--- config.mk ---
export PLATFORM = ihp-sg13g2
export DESIGN_NAME = alt_vipcti121_common_handshake_tx
export DESIGN_NICKNAME = d
export VERILOG_FILES = /design/src/rtl/alt_vipcti121_common_handshake_tx.sv
export SDC_FILE = /design/constraint.sdc
export NUM_CORES = 1
export LEC_CHECK = 0
export ABC_AREA = 0
export BUFFER_PORTS_ARGS = -buffer_cell sg13g2_buf_2
export CAP_MARGIN = 5
export CORE_AREA = 18 18 85 88
export DETAILED_ROUTE_END_ITERATION = 8
export DIE_AREA = 0 0 103 106
export MAX_ROUTING_LAYER = Metal4
export PLACE_DENSITY = 0.78
export RECOVER_POWER = 100
export SLEW_MARGIN = 20
export SYNTH_ARGS = -nofsm -noshare
export SYNTH_HDL_FRONTEND = slang
export SYNTH_SLANG_ARGS = --single-unit
--- constraint.sdc ---
create_clock -name clk -period 1.3 [get_ports clk]
set_clock_uncertainty 0.05 [all_clocks]
set_input_delay 0.13 -clock clk [delete_from_list [all_inputs] [get_ports clk]]
set_output_delay 0.13 -clock clk [all_outputs]
set_load 0.02 [all_outputs]
--- src/rtl/alt_vipcti121_common_handshake_tx.sv ---
// Source side of a toggle req/ack clock-domain crossing: holds each accepted word on data_out
// and flips req_toggle until the re-synchronized ack_toggle matches. Optional skid: ALT_VIPCTI_HSTX_SKID_EN.
module alt_vipcti121_common_handshake_tx #(
  parameter int WIDTH       = 8,
  parameter int COUNT_WIDTH = 16
) (
  input  logic                   clk,
  input  logic                   rst_n,
  input  logic                   in_valid,
  output logic                   in_ready,
  input  logic [WIDTH-1:0]       in_data,
  output logic [WIDTH-1:0]       data_out,
  output logic                   req_toggle,
  input  logic                   ack_toggle,
  output logic                   busy,
  output logic [COUNT_WIDTH-1:0] xfer_count,
  output logic                   proto_err
);

  typedef enum logic {IDLE, WAIT_ACK} state_t;

  state_t                 state, state_nxt;
  logic                   ack_s1, ack_s2;
  logic                   err_q;
  logic                   ack_match, accept;
  logic [WIDTH-1:0]       data_nxt;
  logic                   req_nxt;
  logic [COUNT_WIDTH-1:0] cnt_nxt;

  assign ack_match = (ack_s2 == req_toggle);
  // The live term lets the error block acceptance on the cycle it is first seen.
  assign proto_err = err_q | ((state == IDLE) & ~ack_match);
  assign accept    = in_valid & in_ready;

`ifdef ALT_VIPCTI_HSTX_SKID_EN
  logic             skid_full, skid_full_nxt;
  logic [WIDTH-1:0] skid_data, skid_data_nxt;

  assign in_ready = ~skid_full & ~proto_err;
  assign busy     = (state == WAIT_ACK) | skid_full;
`else
  assign in_ready = (state == IDLE) & ~proto_err;
  assign busy     = (state == WAIT_ACK);
`endif

  always_comb begin
    state_nxt = state;
    data_nxt  = data_out;
    req_nxt   = req_toggle;
    cnt_nxt   = xfer_count;
`ifdef ALT_VIPCTI_HSTX_SKID_EN
    skid_full_nxt = skid_full;
    skid_data_nxt = skid_data;
`endif
    case (state)
      IDLE: begin
        if (accept) begin
          data_nxt  = in_data;
          req_nxt   = ~req_toggle;
          state_nxt = WAIT_ACK;
        end
      end
      WAIT_ACK: begin
`ifdef ALT_VIPCTI_HSTX_SKID_EN
        if (accept) begin
          skid_full_nxt = 1'b1;
          skid_data_nxt = in_data;
        end
        if (ack_match) begin
          cnt_nxt = xfer_count + {{(COUNT_WIDTH-1){1'b0}}, 1'b1};
          // Chain the next word straight onto the link instead of passing through IDLE.
          if (skid_full) begin
            data_nxt      = skid_data;
            req_nxt       = ~req_toggle;
            skid_full_nxt = 1'b0;
          end else if (accept) begin
            data_nxt      = in_data;
            req_nxt       = ~req_toggle;
            skid_full_nxt = 1'b0;
          end else begin
            state_nxt = IDLE;
          end
        end
`else
        if (ack_match) begin
          cnt_nxt   = xfer_count + {{(COUNT_WIDTH-1){1'b0}}, 1'b1};
          state_nxt = IDLE;
        end
`endif
      end
      default: state_nxt = IDLE;
    endcase
  end

  always_ff @(posedge clk or negedge rst_n) begin
    if (!rst_n) begin
      state      <= IDLE;
      ack_s1     <= 1'b0;
      ack_s2     <= 1'b0;
      err_q      <= 1'b0;
      data_out   <= '0;
      req_toggle <= 1'b0;
      xfer_count <= '0;
    end else begin
      ack_s1     <= ack_toggle;
      ack_s2     <= ack_s1;
      err_q      <= proto_err;
      state      <= state_nxt;
      data_out   <= data_nxt;
      req_toggle <= req_nxt;
      xfer_count <= cnt_nxt;
    end
  end

`ifdef ALT_VIPCTI_HSTX_SKID_EN
  always_ff @(posedge clk or negedge rst_n) begin
    if (!rst_n) begin
      skid_full <= 1'b0;
      skid_data <= '0;
    end else begin
      skid_full <= skid_full_nxt;
      skid_data <= skid_data_nxt;
    end
  end
`endif

endmodule
==> reports/results.ini, run 1 <==
[floorplan]
number_of_primary_i_o_pins = 40
floorplan.tapcells = 0
dieArea_um2 = 10900
core_area_um2 = 4540
die_y_um = 106
placementRows = 18
dieWidth_um = 103
start_util_pct = 47.4

[sta]
setup_viol = 0
grt_setup_unrepaired = false
min_period_ns = 1.19
final.setup.tns_ns = 0
worst_slew_pin_slew_ns = 0.254
worst_slack_ns = 0.109
drv_fanout = 0
timing.slew.headroom_pct = 89.9
finalCritPeriodShare_pct = 91.6
report.final.hold_viol_count = 0
report.final.slew_viol_count = 0
timing.fmax_mhz = 840
timing.hold.ws_ns = 0.0401

[worst_setup_path]
critPathArrivalTime_ns = 1.25
critPathSlowestCell = sg13g2_and4_2
worst-path-max-fanout = 8
timing.critical_path.from_type = flop
crit_buf_inv = 1
timing.critical_path.cells = xnor2_1 -> and4_2 -> buf_1 -> nand3_1 -> xnor2_1
setup.reg_to_reg.worst_slack_ns = 0.11
worstReg2RegEnd = xfer_count[4]
worst_path_dominant_cell_family = simple AND/OR/NAND/NOR gates
cp-startpoint = req_toggle
cp_capture_type = flop
reg2reg_from = req_toggle
crit_path_max_incr_delay_ns = 0.29
required_ns = 1.36
critPathKind = flop to flop
path_common_cell = sg13g2_xnor2_1
worstRegToRegCells = 5

[route]
route.vias.total = 765
vias_per_cell = 5.43
routed_wire_length_per_instance_um = 25.2
wl_metal3_um = 1260
first_iter_violations = 65
antenna_violating_nets_post_route = 0
drc = 0
metal2Wirelength_um = 2290
wl_metal4_um = 0
drt-total-wl_um = 3550
firstDrtPassIters = 4

[clock_network]
clock_path_buffers = 2
clk_pin_slew_ns = 0.05
cts_setup_buffers = 0
cts.sink_count = 29
cts.root.buffer_cell = sg13g2_buf_2
clock_latency_ns = 0.23
cts_tree = built
numCtsBuffers = 9
cts_max_level = 3

[finish]
final_layout_size_suffix_gt1_share_pct = 14.9
fillCellCount = 252
area_delta_synth_final_pct = 19.7
finalInstanceArea_um2 = 2570
layout.nets = 152
antenna_cells = 0

[hold_path]
hold_start = in_data[0]
path_class_of_the_lowest_slack_min_delay_path = input pin to flop
hold-path-cell-count = 2
holdPathEnd = data_out[0]

[placed_design]
dpl_cell_area_um2 = 2510
routabilityCongestion = 0.609
placement.io_buffers = 39
preCtsSetupSlack_ns = 0.111
place.detailed.hpwl_um = 2830

[global_route]
groute.usage.overall_pct = 7.13
largest_net_degree_at_the_start_of_global_routing = 9
initial_antenna_violation_count = 0
grt_pass1_wl_um = 5660
global_route_overflow = 0
first_global_vias = 841

[yosys]
yosys.cell_count.top_type = sg13g2_dfrbpq_1
synthFlopType = sg13g2_dfrbpq_1
syn-cell-area_um2 = 2150
synth-seq-cells = 29
synth.net_count = 97
top_post_synthesis_cells_by_count = sg13g2_dfrbpq_1 (29), sg13g2_xnor2_1 (16), sg13g2_mux2_1 (8)
gate_count_of_the_mapped_netlist = 85
yosysWarnings = 1
synth_top_area_cell = sg13g2_dfrbpq_1
synth_area_leaders = sg13g2_dfrbpq_1 (66%), sg13g2_xnor2_1 (11%), sg13g2_mux2_1 (6.8%)
synth_sequential_area_ratio_pct = 66.1
netlist.area_leader.share_pct = 66.1
syn_area_per_cell_um2 = 25.3
synthDistinctLibCells = 17

[power_and_ir_drop]
cellPowerDensity_nw_per_um2 = 726
max-vdd-ir-drop_uv = 7780
cellLeakagePower_uw = 0.133

[run_status]
outcome = finished clean

[job]
maxCapViolations = 0

==> what timing repair did <==
| item | 4_1_cts | 5_1_grt |
|---|---|---|
| hold endpoints to repair | 1 | 0 |
| hold buffers | 1 | 0 |
| setup endpoints to repair | 0 | 1 |
| gates resized for setup | 0 | 1 |
==> cell type report <==
class                   count  area, um2  share of cell area (%)
clock buffers               9       81.6                    3.17
clock inverters             3       16.3                   0.635
inverters                   1       5.44                   0.212
multi-input cells          53        688                    26.7
flip-flops and latches     29       1420                    55.2
repair buffers             46        361                    14.0
==> sequential cells by signal, summed over array words and instances, names as in the netlist <==
| register | count |
|---|---|
| ack_s1 | 1 |
| err_q | 1 |
| xfer_count | 16 |
| data_out | 8 |
| busy | 1 |
| req_toggle | 1 |
| ack_s2 | 1 |
==> power breakdown <==
part | switching [uW] | total [uW] | internal [uW]
Combinational | 104 | 177 | 73.2
Sequential | 46.8 | 1360 | 1310
Clock | 192 | 334 | 142
==> worst max-delay path by stage <==
stage / endpoint / slack [ns] / cells after the start
after global placement: xfer_count[15] / 0.16 / 4
after floorplan: data_out[0] / 0.1 / 5
after CTS: xfer_count[4] / 0.09 / 5
final: xfer_count[4] / 0.11 / 5
after detailed placement: xfer_count[4] / 0.11 / 5
after global routing: xfer_count[4] / 0.01 / 5
==> placed cells by master (no fill, tap or decap) <==
| cell | instances |
|---|---|
| sg13g2_buf_1 | 35 |
| sg13g2_dfrbpq_1 | 29 |
| sg13g2_buf_2 | 19 |
| sg13g2_xnor2_1 | 16 |
| sg13g2_mux2_1 | 8 |
| sg13g2_nand2_1 | 7 |
| sg13g2_nand4_1 | 6 |
| sg13g2_nand3_1 | 5 |
| sg13g2_inv_1 | 4 |
| sg13g2_xor2_1 | 3 |
| sg13g2_a21o_1 | 1 |
| sg13g2_nor3_1 | 1 |
| sg13g2_o21ai_1 | 1 |
| sg13g2_and4_2 | 1 |
| sg13g2_and2_1 | 1 |
| sg13g2_nor4_2 | 1 |
| sg13g2_and4_1 | 1 |
| sg13g2_and3_1 | 1 |
| sg13g2_dlygate4sd3_1 | 1 |
==> worst reg2reg max path: stages (launching register included) <==
cell             delay, ns
sg13g2_dfrbpq_1       0.23
sg13g2_xnor2_1        0.18
sg13g2_and4_2         0.29
sg13g2_buf_1          0.11
sg13g2_nand3_1        0.10
sg13g2_xnor2_1        0.11
==> layer usage <==
metal	part of all wire [%]	up-vias	track usage (%)
Metal3	36	0	6.07
Metal4	0	0	0
Metal5	0	-	-
Metal2	64	339	15.8
Metal1	-	426	-
==> per-stage QoR <==
stage	instances	total power [uW]	util [%]
floorplan	85	1460	-
global placement	128	1560	55.3
detailed placement	128	1570	55.3
CTS	141	1900	57.8
global route	141	1940	56.7
finish	141	1870	56.7
==> cells by family (layout without fill, tap and decap cells) <==
| logic type | count (synthesis) | in the layout | synth area share [%] |
|---|---|---|---|
| and+or+nand+nor | 24 | 24 | 11.3 |
| muxes | 8 | 8 | 6.75 |
| buffers and inverters | 3 | 59 | 2.03 |
| xor gates and xnor gates | 19 | 19 | 12.8 |
| AOI/OAI and AO/OA | 2 | 2 | 1.01 |
| DFF | 29 | 29 | 66.1 |
(Power assumes the default switching activity.)
==> run 2, diff against run 1 <==
--- a/config.mk
+++ b/config.mk
@@ -8,11 +8,11 @@
 export ABC_AREA = 0
 export BUFFER_PORTS_ARGS = -buffer_cell sg13g2_buf_2
 export CAP_MARGIN = 5
-export CORE_AREA = 18 18 85 88
+export CORE_AREA = 18 18 89 85
 export DETAILED_ROUTE_END_ITERATION = 8
-export DIE_AREA = 0 0 103 106
+export DIE_AREA = 0 0 107 103
 export MAX_ROUTING_LAYER = Metal4
-export PLACE_DENSITY = 0.78
+export PLACE_DENSITY = 0.77
 export RECOVER_POWER = 100
 export SLEW_MARGIN = 20
 export SYNTH_ARGS = -nofsm -noshare
==> constraint.sdc (replaced) <==
create_clock -name clk -period 1.1 [get_ports clk]
set_clock_uncertainty 0.05 [all_clocks]
set_input_delay 0.11 -clock clk [delete_from_list [all_inputs] [get_ports clk]]
set_output_delay 0.11 -clock clk [all_outputs]
set_load 0.02 [all_outputs]
==> run 2 against run 1 <==
Effect of this change: first-iteration DRC count shrank 18%; clock-buffer cell count grew 4; final cell count grew 13%; sequential share of layout area shrank 4.3 points; via count grew 12%; routed wire length grew 14%.
==> reports/results.ini, run 2 (synthesized netlist as in run 1, its figures left out) <==
[power_and_ir_drop]
power.share.combinational_pct = 9.7  ; +0.2 points
max-vdd-ir-drop_uv = 4350  ; -44%
cellPowerDensity_nw_per_um2 = 872  ; +20%
internal_power_uw = 2010  ; +32%
power.clock.fraction_pct = 24.7  ; +6.8 points
cellLeakagePower_uw = 0.123  ; -7.7%
swShare_pct = 18.3  ; -0.047 points
power.share.sequential_pct = 65.6  ; -7.0 points
switchingPower_uw = 450  ; +31%

[finish]
largest_reg_flops = 16  ; unchanged
final_layout_size_suffix_gt1_share_pct = 27.7  ; +13 points
layout.nets = 166  ; +9.2%
layout_common_cells = sg13g2_buf_1 (40), sg13g2_dfrbpq_1 (22), sg13g2_buf_2 (22)
mostFrequentLayoutCell = sg13g2_buf_1
antenna_cells = 0  ; unchanged
fillCellCount = 233  ; -7.5%
largest_registers = xfer_count (16), data_out (8)
finalInstanceArea_um2 = 2820  ; +9.5%
area_delta_synth_final_pct = 31.1
largest-register = xfer_count

[clock_network]
cts.sink_count = 29  ; unchanged
clock_path_buffers = 2  ; unchanged
clock_latency_ns = 0.21  ; -0.02 ns
cts_max_level = 3  ; unchanged
clk_pin_slew_ns = 0.04  ; about the same
cts_tree = built
numCtsBuffers = 9  ; unchanged
cts.root.buffer_cell = sg13g2_buf_4

[sta]
worst_slack_ns = 0.0204  ; -0.0889 ns
setup_viol = 0  ; unchanged
timing.fmax_mhz = 926  ; +10%
finalCritPeriodShare_pct = 98.1  ; +6.5 points
report.final.hold_viol_count = 0  ; unchanged
worst_slew_pin_slew_ns = 0.214  ; -0.0406 ns
drv_fanout = 0  ; unchanged
min_period_ns = 1.08  ; -0.111 ns
timing.slew.headroom_pct = 91.5  ; +1.6 points
report.final.slew_viol_count = 0  ; unchanged
grt_setup_unrepaired = true

[route]
first_iter_violations = 53  ; -18%
drt-total-wl_um = 4040  ; +14%
vias_per_cell = 5.40  ; -0.42%
routed_wire_length_per_instance_um = 25.4  ; +0.93%
drc = 0  ; unchanged
route.vias.total = 859  ; +12%
antenna_violating_nets_post_route = 0  ; unchanged
firstDrtPassIters = 4  ; unchanged

[global_route]
largest_net_degree_at_the_start_of_global_routing = 9  ; unchanged
first_global_vias = 894  ; +6.3%
groute.usage.overall_pct = 7.67  ; +0.54 points
grt_pass1_wl_um = 6180  ; +9.3%
initial_antenna_violation_count = 0  ; unchanged
global_route_overflow = 0  ; unchanged

[job]
maxCapViolations = 0  ; unchanged

[worst_setup_path]
critPathArrivalTime_ns = 1.12  ; -0.13 ns
required_ns = 1.14  ; -0.22 ns
cp-startpoint = ack_s2
reg2reg_from = ack_s2
timing.critical_path.from_type = flop
cp_capture_type = flop
critPathKind = flop to flop
worst-path-max-fanout = 7  ; -1

[placed_design]
routabilityCongestion = 0.581  ; -4.5%
place.detailed.hpwl_um = 3060  ; +8.4%
dpl_cell_area_um2 = 2570  ; +2.5%
placement.io_buffers = 39  ; unchanged
preCtsSetupSlack_ns = -0.0384  ; -0.149 ns

[floorplan]
floorplan.tapcells = 0  ; unchanged
start_util_pct = 47.4  ; +0.057 points
dieArea_um2 = 11000  ; +0.94%
number_of_primary_i_o_pins = 40  ; unchanged
placementRows = 17  ; -1
die_y_um = 103  ; -2.8%
core_area_um2 = 4530  ; -0.12%
dieWidth_um = 107  ; +3.9%

[hold_path]
path_class_of_the_lowest_slack_min_delay_path = input pin to flop
hold_start = in_data[6]

[run_status]
outcome = finished clean

-- run 2: cell types whose count changed in the layout (fill, tap and decap cells not counted) --
cell             change
sg13g2_buf_1         +5
sg13g2_buf_2         +3
sg13g2_buf_4         +9
sg13g2_buf_8         +1
sg13g2_dfrbpq_1      -7
sg13g2_dfrbpq_2      +7
sg13g2_nand2_1       -2
sg13g2_nand2_2       +2
sg13g2_nor3_1        -1
sg13g2_nor3_2        +1
-- run 2: repair_timing --
action	4_1_cts	5_1_grt
hold buffers	1	0
gates resized for setup	1	12
pin swaps	2	7
endpoints found under the setup margin	3	17
endpoints found under the hold margin	1	0
cloned	0	0
setup buffers	2	5
-- run 2: through the flow --
stage	hold WS, ns	instances	util [%]	power (uW)	TNS, ns
after floorplan	0.0922	85	-	1740	0
after global placement	0.135	135	56.7	1870	0
after detailed placement	0.145	135	56.7	1870	-0.0455
after CTS	0.0298	154	61.3	2480	0
after global routing	0.0227	159	62.1	2550	-0.278
final	0.0419	159	62.1	2460	0
-- run 2: path summary, 6_finish.rpt --
path	endpoint	depth (start not counted)	slack (ns)
setup / recovery	xfer_count[9]	5	0.02
hold / removal	data_out[6]	2	0.04
setup reg to reg	xfer_count[9]	5	0.02
hold reg to reg	ack_s2	0	0.15
max in group asynchronous	data_out[5]	2	0.60
min in group asynchronous	xfer_count[6]	1	0.11
-- run 2: final cells by class --
| cell class | count | area, um2 | area share [%] |
|---|---|---|---|
| Inverter | 1 | 5.44 | 0.193 |
| Clock inverter | 3 | 16.3 | 0.580 |
| Multi-Input combinational cell | 53 | 702 | 24.9 |
| Clock buffer | 13 | 160 | 5.67 |
| Sequential cell | 29 | 1430 | 50.9 |
| Timing Repair Buffer | 60 | 501 | 17.8 |
-- run 2: per-layer routing --
| metal | vias to the layer above | part of all wire (%) | global-route usage (%) | routed length, um |
|---|---|---|---|---|
| Metal5 | - | 0 | - | 0 |
| Metal4 | 0 | 2.3 | 0 | 92 |
| Metal3 | 14 | 34 | 7.23 | 1380 |
| Metal2 | 383 | 63 | 15.9 | 2560 |
| Metal1 | 462 | - | - | - |
-- run 2: critical path, stage by stage (launching register included) --
cell             delay [ns]
sg13g2_dfrbpq_2        0.21
sg13g2_xnor2_1         0.13
sg13g2_and4_2          0.26
sg13g2_buf_2           0.11
sg13g2_nand3_1         0.10
sg13g2_xnor2_1         0.11
-- run 2: power groups by stage --
stage | Combinational, uW | Clock [uW] | Sequential (uW)
2_1_floorplan | 61.9 | 0 | 1670
3_3_place_gp | 246 | 0 | 1620
3_5_place_dp | 252 | 0 | 1620
4_1_cts | 256 | 621 | 1610
5_1_grt | 261 | 671 | 1620
6_report | 238 | 606 | 1610
